## src/rtl/udp_word_packer_pkg.sv

```systemverilog
// Shared constants and helpers for the nibble-to-word packer.
// Default beat/word widths and the overflow counter width live here.
package udp_word_packer_pkg;

  localparam int DEF_IN_W  = 4;
  localparam int DEF_OUT_W = 16;
  localparam int OVF_W     = 16;

  // Physical lane slot for a logical lane (arrival order).
  function automatic int lane_pos(input int lane, input int r, input bit msb_first);
    return msb_first ? (r - 1 - lane) : lane;
  endfunction

endpackage

```

## src/rtl/udp_word_packer_if.sv

```systemverilog
// Beat-in / word-out bus of the packer. The packer uses the slave view,
// the beat source / word sink uses the master view.
interface udp_word_packer_if
  import udp_word_packer_pkg::*;
#(
  parameter int IN_W  = DEF_IN_W,
  parameter int OUT_W = DEF_OUT_W
);
  localparam int R = OUT_W / IN_W;

  logic [IN_W-1:0]  in_data;
  logic             in_en;
  logic             in_last;
  logic             out_ready;
  logic [OUT_W-1:0] out_data;
  logic             out_valid;
  logic             out_last;
  logic [R-1:0]     out_keep;

  modport master (
    output in_data, in_en, in_last, out_ready,
    input  out_data, out_valid, out_last, out_keep
  );

  modport slave (
    input  in_data, in_en, in_last, out_ready,
    output out_data, out_valid, out_last, out_keep
  );

endinterface

```

## src/rtl/udp_sat_cnt.sv

```systemverilog
// Event counter that sticks at all-ones instead of wrapping.
module udp_sat_cnt #(
  parameter int WIDTH = 16
) (
  input  logic             clk,
  input  logic             rst_n,
  input  logic             inc,
  output logic [WIDTH-1:0] count
);

  always_ff @(posedge clk or negedge rst_n) begin
    if (!rst_n)
      count <= '0;
    else if (inc && (count != '1))
      count <= count + WIDTH'(1);
  end

endmodule

```

## src/rtl/udp_word_packer.sv

```systemverilog
// Packs IN_W-bit beats into OUT_W-bit words with per-lane keep, frame-last
// marking and a one-deep output register; words completing into a stalled
// output are dropped and counted.
module udp_word_packer
  import udp_word_packer_pkg::*;
#(
  parameter int              IN_W      = DEF_IN_W,
  parameter int              OUT_W     = DEF_OUT_W,
  parameter bit              MSB_FIRST = 1'b0,
  parameter logic [IN_W-1:0] PAD       = '0
) (
  input  logic             clk,
  input  logic             rst_n,
  udp_word_packer_if.slave bus,
  output logic [OVF_W-1:0] ovf_cnt
);

  localparam int R  = OUT_W / IN_W;
  localparam int CW = (R > 1) ? $clog2(R) : 1;

  if (OUT_W % IN_W != 0) begin : g_bad_ratio
    $error("udp_word_packer: OUT_W must be an integer multiple of IN_W");
  end
  if (R < 2 || R > 16) begin : g_bad_lanes
    $error("udp_word_packer: OUT_W/IN_W must lie in 2..16");
  end

  logic [CW-1:0]            cnt;
  logic [R-1:0][IN_W-1:0]   acc;
  logic [R-1:0][IN_W-1:0]   word_nxt;
  logic [R-1:0]             keep_nxt;
  logic [R-1:0][IN_W-1:0]   data_q;
  logic [R-1:0]             keep_q;
  logic                     valid_q;
  logic                     last_q;
  logic                     done;
  logic                     can_load;
  logic                     drop;

  assign done     = bus.in_en && (bus.in_last || (cnt == CW'(R - 1)));
  assign can_load = !valid_q || bus.out_ready;
  assign drop     = done && !can_load;

  // Lanes below cnt come from the accumulator, lane cnt is the live beat,
  // the rest are padding. Stale accumulator content above cnt never leaks.
  always_comb begin
    word_nxt = '0;
    keep_nxt = '0;
    for (int i = 0; i < R; i++) begin
      if (i < int'(cnt)) begin
        word_nxt[lane_pos(i, R, MSB_FIRST)] = acc[i];
        keep_nxt[lane_pos(i, R, MSB_FIRST)] = 1'b1;
      end else if (i == int'(cnt)) begin
        word_nxt[lane_pos(i, R, MSB_FIRST)] = bus.in_data;
        keep_nxt[lane_pos(i, R, MSB_FIRST)] = 1'b1;
      end else begin
        word_nxt[lane_pos(i, R, MSB_FIRST)] = PAD;
      end
    end
  end

  always_ff @(posedge clk or negedge rst_n) begin
    if (!rst_n) begin
      cnt <= '0;
      acc <= '0;
    end else if (bus.in_en) begin
      for (int i = 0; i < R; i++)
        if (i == int'(cnt)) acc[i] <= bus.in_data;
      // A dropped word still restarts the accumulator at lane 0.
      cnt <= done ? '0 : cnt + CW'(1);
    end
  end

  always_ff @(posedge clk or negedge rst_n) begin
    if (!rst_n) begin
      valid_q <= 1'b0;
      data_q  <= '0;
      keep_q  <= '0;
      last_q  <= 1'b0;
    end else if (done && can_load) begin
      valid_q <= 1'b1;
      data_q  <= word_nxt;
      keep_q  <= keep_nxt;
      last_q  <= bus.in_last;
    end else if (bus.out_ready) begin
      valid_q <= 1'b0;
    end
  end

  assign bus.out_data  = data_q;
  assign bus.out_keep  = keep_q;
  assign bus.out_valid = valid_q;
  assign bus.out_last  = last_q;

  udp_sat_cnt #(.WIDTH(OVF_W)) u_ovf (
    .clk   (clk),
    .rst_n (rst_n),
    .inc   (drop),
    .count (ovf_cnt)
  );

endmodule

```

## src/flat_wrapper.sv

```systemverilog
// flat-port wrapper written by rule: the top's interface ports become plain ports
module udp_word_packer_flat import udp_word_packer_pkg::*;
#(
  parameter int              IN_W      = DEF_IN_W,
  parameter int              OUT_W     = DEF_OUT_W,
  parameter bit              MSB_FIRST = 1'b0,
  parameter logic [IN_W-1:0] PAD       = '0
)
  (clk, rst_n, ovf_cnt, bus_in_data, bus_in_en, bus_in_last, bus_out_ready, bus_out_data, bus_out_valid, bus_out_last, bus_out_keep);
  udp_word_packer_if #(.IN_W(IN_W), .OUT_W(OUT_W)) bus_i ();
  input  logic clk;
  input  logic rst_n;
  output logic [OVF_W-1:0] ovf_cnt;
  input wire logic [$bits(bus_i.in_data)-1:0] bus_in_data;
  input wire logic [$bits(bus_i.in_en)-1:0] bus_in_en;
  input wire logic [$bits(bus_i.in_last)-1:0] bus_in_last;
  input wire logic [$bits(bus_i.out_ready)-1:0] bus_out_ready;
  output wire logic [$bits(bus_i.out_data)-1:0] bus_out_data;
  output wire logic [$bits(bus_i.out_valid)-1:0] bus_out_valid;
  output wire logic [$bits(bus_i.out_last)-1:0] bus_out_last;
  output wire logic [$bits(bus_i.out_keep)-1:0] bus_out_keep;
  assign bus_i.in_data = bus_in_data;
  assign bus_i.in_en = bus_in_en;
  assign bus_i.in_last = bus_in_last;
  assign bus_i.out_ready = bus_out_ready;
  assign bus_out_data = bus_i.out_data;
  assign bus_out_valid = bus_i.out_valid;
  assign bus_out_last = bus_i.out_last;
  assign bus_out_keep = bus_i.out_keep;
  udp_word_packer #(.IN_W(IN_W), .OUT_W(OUT_W), .MSB_FIRST(MSB_FIRST), .PAD(PAD)) u_core (.clk(clk), .rst_n(rst_n), .bus(bus_i), .ovf_cnt(ovf_cnt));
endmodule
```

## config.mk

```make
export PLATFORM = asap7
export DESIGN_NAME = udp_word_packer_flat
export DESIGN_NICKNAME = d
export VERILOG_FILES = /design/src/rtl/udp_word_packer_pkg.sv /design/src/rtl/udp_word_packer_if.sv /design/src/rtl/udp_sat_cnt.sv /design/src/rtl/udp_word_packer.sv /design/src/flat_wrapper.sv
export SDC_FILE = /design/constraint.sdc
export NUM_CORES = 1
export LEC_CHECK = 0
export BUFFER_PORTS_ARGS = -buffer_cell BUFx2_ASAP7_75t_R
export CAP_MARGIN = 20
export CORE_UTILIZATION = 40
export CORNER = TC
export DETAILED_ROUTE_END_ITERATION = 16
export PLACE_DENSITY = 0.61
export SETUP_SLACK_MARGIN = 2.0
export SYNTH_ARGS = -nofsm -noshare
export SYNTH_HDL_FRONTEND = slang
export SYNTH_HIERARCHICAL = 1
export SYNTH_MINIMUM_KEEP_SIZE = 0
export SYNTH_SLANG_ARGS = --single-unit
```

## constraint.sdc

```tcl
# times in ps, capacitances in fF
create_clock -name clk -period 355 [get_ports clk]
set_input_delay 0 -clock clk [delete_from_list [all_inputs] [get_ports clk]]
set_output_delay 0 -clock clk [all_outputs]
set_load 2 [all_outputs]
```

# Word level (Yosys, flattened, before mapping)
# Cells that the tools add are included.
# totals
reg_bits	52
inputBits	9
out_inout_bits	38
word_cells	52
# classes
addsub	2
magnitude_cmp	3
n_eq_ne	5
muxes	17
reduce_logical	13
# ops
operator	n
two-way mux 4 bit	7
adder 16 x 1 -> 16 bit (second input constant)	1
inequality test 16 bit (second input constant)	1
two-way mux 1 bit	9
AND reduction 2 bit	3
== test 2 bit (first input constant)	2
logical AND 1 bit	4
< comparator 1 x 2 -> 1 bit (first input constant)	2
adder 2 x 1 -> 2 bit (second input constant)	1
== test 1 x 2 -> 1 bit (first input constant)	1
== test 2 bit (second input constant)	1
zero test 1 bit	2
zero test 2 bit	1
logical OR 1 bit	2
< comparator 2 bit (first input constant)	1
two-way mux 2 bit	1
nonzero test 2 bit	1

# Logic depth before layout (Yosys ltp)
# Gate-level depths: netlist of the first run.
# depth
depth_word	5
ltp_mapped	8

# By module
# Netlist of the first run, hierarchy kept.
# modules_own_cells
mod	instances	cells_each	area_per_inst_um2	seq_area_each_um2
udp_word_packer	1	167	24.669	13.647
udp_sat_cnt	1	79	12.101	6.065

# Worst setup path before layout of the first run
# Ideal clock, no wire load.
# synth_timing
path_kind	register to register
startpoint	register u_core.cnt[1]
endpoint	register u_core.u_ovf.count[5]
setup_time_ps	18.9
t_arrival_ps	310.8
t_required_ps	336.1
setup_slack_ps	25.3
stages_incl_launch_ff	8
path_buffers	0
cell_sequence	DFFASRHQNx1 -> NOR2x2 -> OR2x2 -> AND3x1 -> INVx1 -> OR4x1 -> OR4x1 -> XNOR2x2
# synth_via
elab_chain_len	5
# synth_lines
element	line	text
start: declaration	udp_word_packer.sv:28	logic [CW-1:0] cnt;
start signal: assignment	udp_word_packer.sv:70	cnt <= done ? '0 : cnt + CW'(1);
== test 2 bit	udp_word_packer.sv:40	assign done = bus.in_en && (bus.in_last || (cnt == CW'(R - 1)));
logical OR 1 bit	udp_word_packer.sv:40	
logical AND 1 bit	udp_word_packer.sv:40	
logical AND 1 bit	udp_word_packer.sv:42	assign drop = done && !can_load;
via u_core.drop	udp_word_packer.sv:38	logic drop;
logical AND 1 bit	udp_sat_cnt.sv:14	else if (inc && (count != '1))
end signal: assignment	udp_sat_cnt.sv:15	count <= count + WIDTH'(1);
end: declaration	udp_sat_cnt.sv:8	output logic [WIDTH-1:0] count
# The timed path passes the listed nets, and every way through them passes these cells.
# A chain may end at the register's enable or synchronous reset.

# Final worst setup path of the first run
# layout_timing
startpoint	register u_core.cnt[0]
endpoint	register u_core.u_ovf.count[5]
# The elaborated chain is that of the path after synthesis.

==> results of run 1 <==
[cell families (layout without fill, tap and decap cells)]
group	count (synthesis)	count (layout)	share of synthesized area (%)
DFF	52	52	53.6
other	2	52	0.238
and+or+nand+nor	68	68	17.3
xor gates and xnor gates	9	9	4.08
AOI/OAI and AO/OA	61	61	17.0
buffers and inverters	54	125	7.77
[final timing paths]
| path | start | to | slack [ps] | depth (start not counted) |
|---|---|---|---|---|
| min reg2reg | u_core/bus.out_keep[0] | u_core/bus.out_keep[0] | 54 | 1 |
| max reg2reg | u_core/cnt[0] | u_core/u_ovf/count[5] | 31 | 7 |
| max | u_core/cnt[0] | u_core/u_ovf/count[5] | 31 | 7 |
| max in group asynchronous | rst_n | u_core/bus.out_data[1] | 310 | 2 |
| min | rst_n | u_core/bus.out_data[4] | -1 | 2 |
| min in group clk | bus_in_last | u_core/bus.out_data[8] | 4 | 4 |
[power by group through the flow]
stage / registers [uW] / logic (uW) / clock network [uW]
5_1_grt: 223 / 157 / 91.3
3_5_place_dp: 226 / 144 / 0
3_3_place_gp: 226 / 143 / 0
2_1_floorplan: 224 / 105 / 0
6_report: 220 / 148 / 83.8
4_1_cts: 221 / 149 / 86.1
[per-layer routing]
| metal | global-route usage [%] | vias to the layer above | part of all wire [%] |
|---|---|---|---|
| M5 | 2.25 | 0 | 4.2 |
| M2 | 15.5 | 1380 | 40 |
| M3 | 12.6 | 139 | 46 |
| M1 | - | 984 | - |
| M7 | 0 | - | 0 |
| M6 | 0 | 0 | 0 |
| M4 | 1.90 | 32 | 9.0 |
[layout by cell type (no fill, tap or decap)]
cell type / Yosys / routed
XNOR2x2: 5 / 5
AO21x2: 2 / 2
BUFx3: 1 / 3
TIEHIx1: 2 / 52
OR3x1: 9 / 9
BUFx2: 3 / 73
NOR2x2: 1 / 1
INVx5: 1 / 1
BUFx8: 0 / 2
OA211x2: 4 / 4
OR4x1: 8 / 8
NOR2x1: 15 / 15
OAI21x1: 4 / 4
XNOR2x1: 4 / 4
NAND2x1: 13 / 13
NOR3x1: 3 / 3
AO32x1: 1 / 1
OR5x1: 1 / 1
INVx1: 46 / 46
AND3x1: 12 / 12
OR2x2: 1 / 1
DFFASRHQNx1: 52 / 52
OA21x2: 16 / 16
AO21x1: 25 / 25
AOI21x1: 5 / 5
AND2x2: 5 / 5
AO221x1: 4 / 4
[state kept, by name, summed over array words and instances, names as in the netlist]
| name | count |
|---|---|
| u_core/bus.out_data | 16 |
| u_core/u_ovf/count | 16 |
| u_core/acc | 12 |
| u_core/bus.out_keep | 4 |
| u_core/cnt | 2 |
| u_core/bus.out_last | 1 |
| u_core/bus.out_valid | 1 |
[worst max-delay path: stages, from the launching register on]
cell         delay (ps)
DFFASRHQNx1          78
NOR2x2               26
OR2x2                27
AND3x1               32
INVx1                17
OR4x1                55
OR4x1                44
XNOR2x2              30
[what timing repair did]
action | in CTS | in global routing
setup buffers | 0 | 0
hold buffers | 22 | 0
hold endpoints to repair | 85 | 0
[stage by stage]
step | instance area [um^2] | worst slack, ps
2_1_floorplan | 39.0 | 25.3
3_3_place_gp | 43.9 | 41.0
3_5_place_dp | 43.9 | 40.0
4_1_cts | 46.2 | 31.1
5_1_grt | 46.2 | 22.9
6_report | 46.2 | 30.7
[final cells by class]
class                           instances  area [um^2]  area share (%)
Sequential cell                        52         19.7            42.7
Multi-Input combinational cell        138         14.1            30.6
Timing Repair Buffer                   71         5.22            11.3
Tie cell                               52         2.27            4.92
Inverter                               47         2.11            4.58
Tap cell                               70         2.04            4.42
Clock buffer                            7        0.714            1.55
==> impl_metrics.ini, run 1 <==
[timing]
timing.slew.headroom_pct = 30.3
fin_crit_ps = 324
rsz0062_at_grt = no
max_freq_ghz = 3.08
holdWs_ps = -1.45
fin_skew_ps = 5.45
fin_setup_tns_ps = 0
finalHoldViolations = 5
worstMarginPinSlew_ps = 223
slew_viol_final = 0
setup_violations = 0
post-route-period-util_pct = 91.3

[global_routing]
grt_max_degree = 53
grt_pass1_wl_mm = 1.14
grtUsageTotal_pct = 6.53
grt_pass1_vias = 2410
overflow = 0

[place]
io_buffers = 46
dp.cells = 408
gp_congestion = 0.560
dp_hpwl_um = 471

[final_layout]
syn_to_final_growth_pct = 25.6
fill_cells = 520
nets = 376
drive_gt1_share_pct = 30.8
finalNonFillerCells = 437
diodes = 0
utilization_pct = 51.1

[power]
p_clk_share_pct = 18.5
swShare_pct = 34.2
peakVddDrop_mv = 2.28
p_leak_uw = 0.0300
powerDensity_nw_per_um2 = 9790
p_int_uw = 298
p_seq_share_pct = 48.7
power.switching_uw = 155
p_total_uw = 452
power_frac_comb_pct = 32.7

[logic_synthesis]
synth_area_per_cell_um2 = 0.149
yosysTopAreaCellShare_pct = 53.6
synth_most_common_cell = DFFASRHQNx1
ys_seq_area_share_pct = 53.6
yosysWarnings = 34
synth_area_leaders = DFFASRHQNx1 (54%), AO21x1 (5.9%), INVx1 (5.5%), OA21x2 (4.4%), NOR2x1 (3.6%)
synthFlopType = DFFASRHQNx1
netlist_instances = 246
synth_top_cell_by_area = DFFASRHQNx1
yosysUniqueCellTypes = 27
synthesis.area_um2 = 36.8
synth_seq_cells = 52
synthArstFlopShare_pct = 100
ys_top_cells_by_count = DFFASRHQNx1 (52), INVx1 (46), AO21x1 (25), OA21x2 (16), NOR2x1 (15)

[routing]
drcViolationCount = 0
drt_first_pass_iters = 4
wl_per_cell_um = 1.58
via_count = 2535
ant_nets = 0
wl_m3_um = 320
viasPerCell = 5.80
wirelength_um = 690
m2_length_um = 277
drt_iter0_drc = 69
routed-wl-m4_um = 62

[floorplan]
placementRows = 35
ios = 47
design.die.area_um2 = 134
die_w_um = 11.6
coreArea_um2 = 90.3
start_util_pct = 40.7
die-height_um = 11.6

[cts]
cts_root_buf = BUFx2
clk_latency_ps = 57
post_cts_resized = 0
tritoncts = done
cts.reportedPaths.clkPinSlew_ps = 43
numCtsBuffers = 5
cts_buffer_depth = 2
cts_num_sinks = 52
htreeDepth = 2

[critical_path]
cp-end-kind = flip-flop
critPathKind = reg2reg
cp-start-kind = flip-flop
cp.arrival_ps = 365
worstPathRequired_ps = 396
crit_fanout = 8

[status]
violations = negative hold slack
status = finished with violations

[worst_hold_path]
hold_class = in2async

[flow_run]
drv_cap = 0
(Power assumes the default switching activity.)
==> run 2: changes to the inputs <==
--- a/config.mk
+++ b/config.mk
@@ -7,6 +7,7 @@
 export LEC_CHECK = 0
 export BUFFER_PORTS_ARGS = -buffer_cell BUFx2_ASAP7_75t_R
 export CAP_MARGIN = 20
+export CORE_ASPECT_RATIO = 0.5
 export CORE_UTILIZATION = 40
 export CORNER = TC
 export DETAILED_ROUTE_END_ITERATION = 16
==> run 2 against run 1 <==
The flow still finishes with violations (negative hold slack). First-iteration DRC count decreased by 30%. Die area increased by 1.7%. Non-clock buffer count decreased by 4. Global-route usage about the same. Critical path type unchanged. Critical endpoint unchanged. Largest cell class unchanged.
==> impl_metrics.ini, run 2 (synthesis gave the netlist of run 1 again) <==
[cts]
cts_root_buf = BUFx4
cts.reportedPaths.clkPinSlew_ps = 28
cts_buffer_depth = 2
numCtsBuffers = 5
htreeDepth = 2
clk_latency_ps = 59
cts_setup_buffers = 0
cts_num_sinks = 52
tritoncts = done

[place]
dp_hpwl_um = 477
gp_congestion = 0.565
io_buffers = 46

[global_routing]
busiest_layer = M2
grt_use_m2_pct = 14.3
m3_usage_pct = 12.9
gr-usage-m4_pct = 1.92
overflow = 0
grtUsageTotal_pct = 6.50
grt_pass1_vias = 2480
grt_max_degree = 53
grt_pass1_wl_mm = 1.14

[critical_path]
r2r_cells = 7
cp-end-kind = flip-flop
critPathKind = reg2reg
worstPathRequired_ps = 399
cp.arrival_ps = 365
cp-start-kind = flip-flop
crit_fanout = 8

[final_layout]
final_cell_mix = BUFx2 (64), DFFASRHQNx1 (52), TIEHIx1 (52), INVx1 (46), AO21x1 (25)
drive_gt1_share_pct = 30.2
fill_cells = 478
diodes = 0
syn_to_final_growth_pct = 24.1
nets = 372
final_common_cell = BUFx2

[timing]
fin_crit_ps = 321
fin_skew_ps = 3.17
slew_viol_final = 0
max_freq_ghz = 3.12
fin_setup_tns_ps = 0
holdWs_ps = -0.0268
worstMarginPinSlew_ps = 227
rsz0062_at_grt = no
finalHoldViolations = 1
post-route-period-util_pct = 90.4
setup_violations = 0
timing.slew.headroom_pct = 29.1

[routing]
drt_first_pass_iters = 3
m2_length_um = 278
wirelength_um = 696
wl_m3_um = 332
drcViolationCount = 0
wl_per_cell_um = 1.69
routed-wl-m4_um = 51
ant_nets = 0
via_count = 2602
drt_iter0_drc = 48
viasPerCell = 6.32

[status]
violations = negative hold slack
status = finished with violations

[floorplan]
placementRows = 24
die_w_um = 15.6
ios = 47
start_util_pct = 42.0
die-height_um = 8.78
design.die.area_um2 = 137
coreArea_um2 = 87.5

[worst_hold_path]
hold_class = in2async

[power]
peakVddDrop_mv = 2.37
powerDensity_nw_per_um2 = 10600
p_leak_uw = 0.0303

[flow_run]
drv_cap = 0
==> run 2: cell count changes in the layout (fill, tap and decap cells not counted), sizes merged <==
| cell | before | now |
|---|---|---|
| BUF | 78 | 75 |
==> run 2: final timing paths <==
| check | startpoint | endpoint | slack [ps] |
|---|---|---|---|
| worst max-delay path | u_core/cnt[0] | u_core/u_ovf/count[5] | 34 |
| worst min-delay path | rst_n | u_core/acc[8] | -0.03 |
| worst max register to register | u_core/cnt[0] | u_core/u_ovf/count[5] | 34 |
| worst min register to register | u_core/bus.out_keep[0] | u_core/bus.out_keep[0] | 55 |
| max in group asynchronous | rst_n | u_core/u_ovf/count[13] | 312 |
| min in group clk | bus_in_data[1] | u_core/bus.out_data[5] | 2 |
==> run 2: layout make-up <==
class                   count  area, um^2  share of cell area [%]
flip-flops and latches     52        19.7                    43.2
multi-input cells         138        14.1                    30.9
inverters                  47        2.11                    4.63
well taps                  48        1.40                    3.07
repair buffers             67        4.93                    10.8
tie cells                  52        2.27                    4.98
clock buffers               8        1.09                    2.40
==> run 2: per-layer routing <==
layer / vias to the layer above / part of all wire, %
M2: 1452 / 40
M7: - / 0
M5: 0 / 5.0
M3: 132 / 48
M6: 0 / 0
M1: 974 / -
M4: 44 / 7.3
==> run 2: stage by stage <==
stage               worst slack (ps)  instance area [um^2]  power (uW)  utilization (%)  cells
CTS                             34.7                  45.6         486             52.2    412
floorplan                       25.3                  39.0         329                -    296
global route                    22.8                  45.6         499             52.2    412
finish                          34.1                  45.6         483             52.2    412
global placement                42.9                  43.2         369             49.4    386
detailed placement              40.2                  43.2         371             49.4    386
==> run 2: critical path, cell delays in order, from the launching register on <==
cell,delay (ps)
DFFASRHQNx1,74
NOR2x2,26
OR2x2,26
AND3x1,32
INVx1,17
OR4x1,55
OR4x1,44
XNOR2x2,30
==> run 2: repair_timing <==
action | 4_1_cts | 5_1_grt
hold buffers | 18 | 0
hold endpoints to repair | 85 | 0
gates resized for setup | 0 | 0
==> run 2: where the power goes <==
group / switching [uW] / total [uW] / internal, uW
clock network: 55.4 / 114 / 58.6
logic: 75.8 / 148 / 71.9
registers: 29.0 / 222 / 193
==> run 3: changes to the inputs <==
--- a/config.mk
+++ b/config.mk
@@ -10,6 +10,7 @@
 export CORE_ASPECT_RATIO = 0.5
 export CORE_UTILIZATION = 40
 export CORNER = TC
+export CTS_BUF_LIST = BUFx8_ASAP7_75t_R
 export DETAILED_ROUTE_END_ITERATION = 16
 export PLACE_DENSITY = 0.61
 export SETUP_SLACK_MARGIN = 2.0
==> run 3 against run 2 <==
The run now ends clean. Largest power group unchanged. Count of clock-buffer cells in the layout decreased by 2. Die area unchanged. Worst setup slack improved by 2.2 ps. Combinational power barely moved. Flip-flop and latch count did not move. Sequential share of layout area rose by 0.42 points. Highest routed layer unchanged. Critical path depth is the same. Sequential power about the same.
==> impl_metrics.ini, run 3 (synthesis gave the netlist of run 1 again) <==
[global_routing]
grt_max_degree = 53
overflow = 0
grtUsageTotal_pct = 6.21
grt_pass1_wl_mm = 1.10
grt_pass1_vias = 2422

[routing]
drcViolationCount = 0
wl_per_cell_um = 1.65
drt_first_pass_iters = 4
viasPerCell = 6.31
drt_iter0_drc = 67
ant_nets = 0
wirelength_um = 670
via_count = 2557

[power]
powerDensity_nw_per_um2 = 10700
p_leak_uw = 0.0299
peakVddDrop_mv = 3.03

[cts]
numCtsBuffers = 5
clk_latency_ps = 49
cts_setup_buffers = 0
htreeDepth = 2
cts_num_sinks = 52
cts.reportedPaths.clkPinSlew_ps = 18
tritoncts = done
cts_root_buf = BUFx8
cts_buffer_depth = 2

[floorplan]
die_w_um = 15.6
die-height_um = 8.78
placementRows = 24
coreArea_um2 = 87.5
ios = 47
start_util_pct = 42.0
design.die.area_um2 = 137

[critical_path]
crit_fanout = 8
critPathMostFrequentCell = OR4x1
cp_num_buf_inv = 1
cp.arrival_ps = 352
cp_top_family = simple AND/OR/NAND/NOR gates
worstPathRequired_ps = 388
cp-end-kind = flip-flop
critPathKind = reg2reg
cp-start-kind = flip-flop
critical_path.slowest_cell = DFFASRHQNx1
max_stage_delay_ps = 71
cp_cell_sequence = NOR2x2 -> OR2x2 -> AND3x1 -> INVx1 -> OR4x1 -> OR4x1 -> XNOR2x2

[final_layout]
final_cell_mix = BUFx2 (57), DFFASRHQNx1 (52), TIEHIx1 (52), INVx1 (46), AO21x1 (25)
syn_to_final_growth_pct = 22.9
final-seq-area_um2 = 19.7
utilization_pct = 51.7
fill_cells = 469
diodes = 0
final_common_cell = BUFx2
multi_input_area_um2 = 14.1
nets = 365
drive_gt1_share_pct = 28.9

[flow_run]
drv_cap = 0

[timing]
finalHoldViolations = 0
slew_viol_final = 0
fin_skew_ps = 2.54
rsz0062_at_grt = no
max_freq_ghz = 3.14
setup_violations = 0
worstMarginPinSlew_ps = 228
timing.slew.headroom_pct = 28.7
post-route-period-util_pct = 89.8
fin_crit_ps = 319
fin_setup_tns_ps = 0

[place]
gp_congestion = 0.565
io_buffers = 46
dp_hpwl_um = 477

[status]
status = finished, final reports clean

[worst_hold_path]
hold_class = in2reg
==> run 3: changes by cell type in the layout (fill, tap and decap cells not counted) <==
cell,previous run,this run
BUFx4,5,0
BUFx8,1,6
BUFx2,64,57
BUFx10,2,0
INVx2,0,2
==> run 3: area by class of cell <==
type | instances | area share [%]
clock buffer | 6 | 2.32
clock inverter | 2 | 0.258
inverter | 47 | 4.68
multi-input combinational | 138 | 31.2
sequential | 52 | 43.6
tap | 48 | 3.10
tie | 52 | 5.03
timing repair buffer | 60 | 9.77
==> run 3: worst register-to-register path: stages, from the launching register on <==
cell and delay [ps]:
DFFASRHQNx1 71, NOR2x2 27, OR2x2 27, AND3x1 32, INVx1 18, OR4x1 55, OR4x1 44, XNOR2x2 30
==> run 3: layer usage <==
layer	wire length, um	vias up	global-route usage [%]
M1	-	960	-
M2	275	1450	13.9
M3	327	104	12.2
M4	34	43	1.90
M5	32	0	2.39
M6	0	0	0
M7	0	-	0
==> run 3: final timing paths <==
kind	start	endpoint	slack (ps)	cells after the start
worst max-delay path	u_core/cnt[0]	u_core/u_ovf/count[5]	36	7
worst min-delay path	bus_in_data[3]	u_core/acc[11]	2	3
worst max register to register	u_core/cnt[0]	u_core/u_ovf/count[5]	36	7
worst min register to register	u_core/bus.out_keep[0]	u_core/bus.out_keep[0]	56	1
max in group asynchronous	rst_n	u_core/u_ovf/count[13]	299	2
min in group asynchronous	rst_n	u_core/acc[8]	11	2
==> run 3: power by group <==
part	switching [uW]	internal (uW)
Combinational	75.3	71.1
Sequential	29.1	194
Clock	56.2	59.1
Total	161	324
==> run 3: per-stage QoR <==
stage	hold WS, ps	setup WS [ps]	total power (uW)	cells	area, um^2
2_1_floorplan	-21.2	25.3	329	296	39.0
3_3_place_gp	33.2	42.9	369	386	43.2
3_5_place_dp	33.6	40.2	371	386	43.2
4_1_cts	0.524	36.0	488	405	45.2
5_1_grt	0.775	24.8	501	405	45.2
6_report	1.58	36.3	484	405	45.2
==> run 3: what timing repair did <==
| action | 4_1_cts | 5_1_grt |
|---|---|---|
| resized for setup | 0 | 0 |
| endpoints found under the hold margin | 33 | 0 |
| hold buffers | 11 | 0 |
| endpoints found under the setup margin | 0 | 0 |
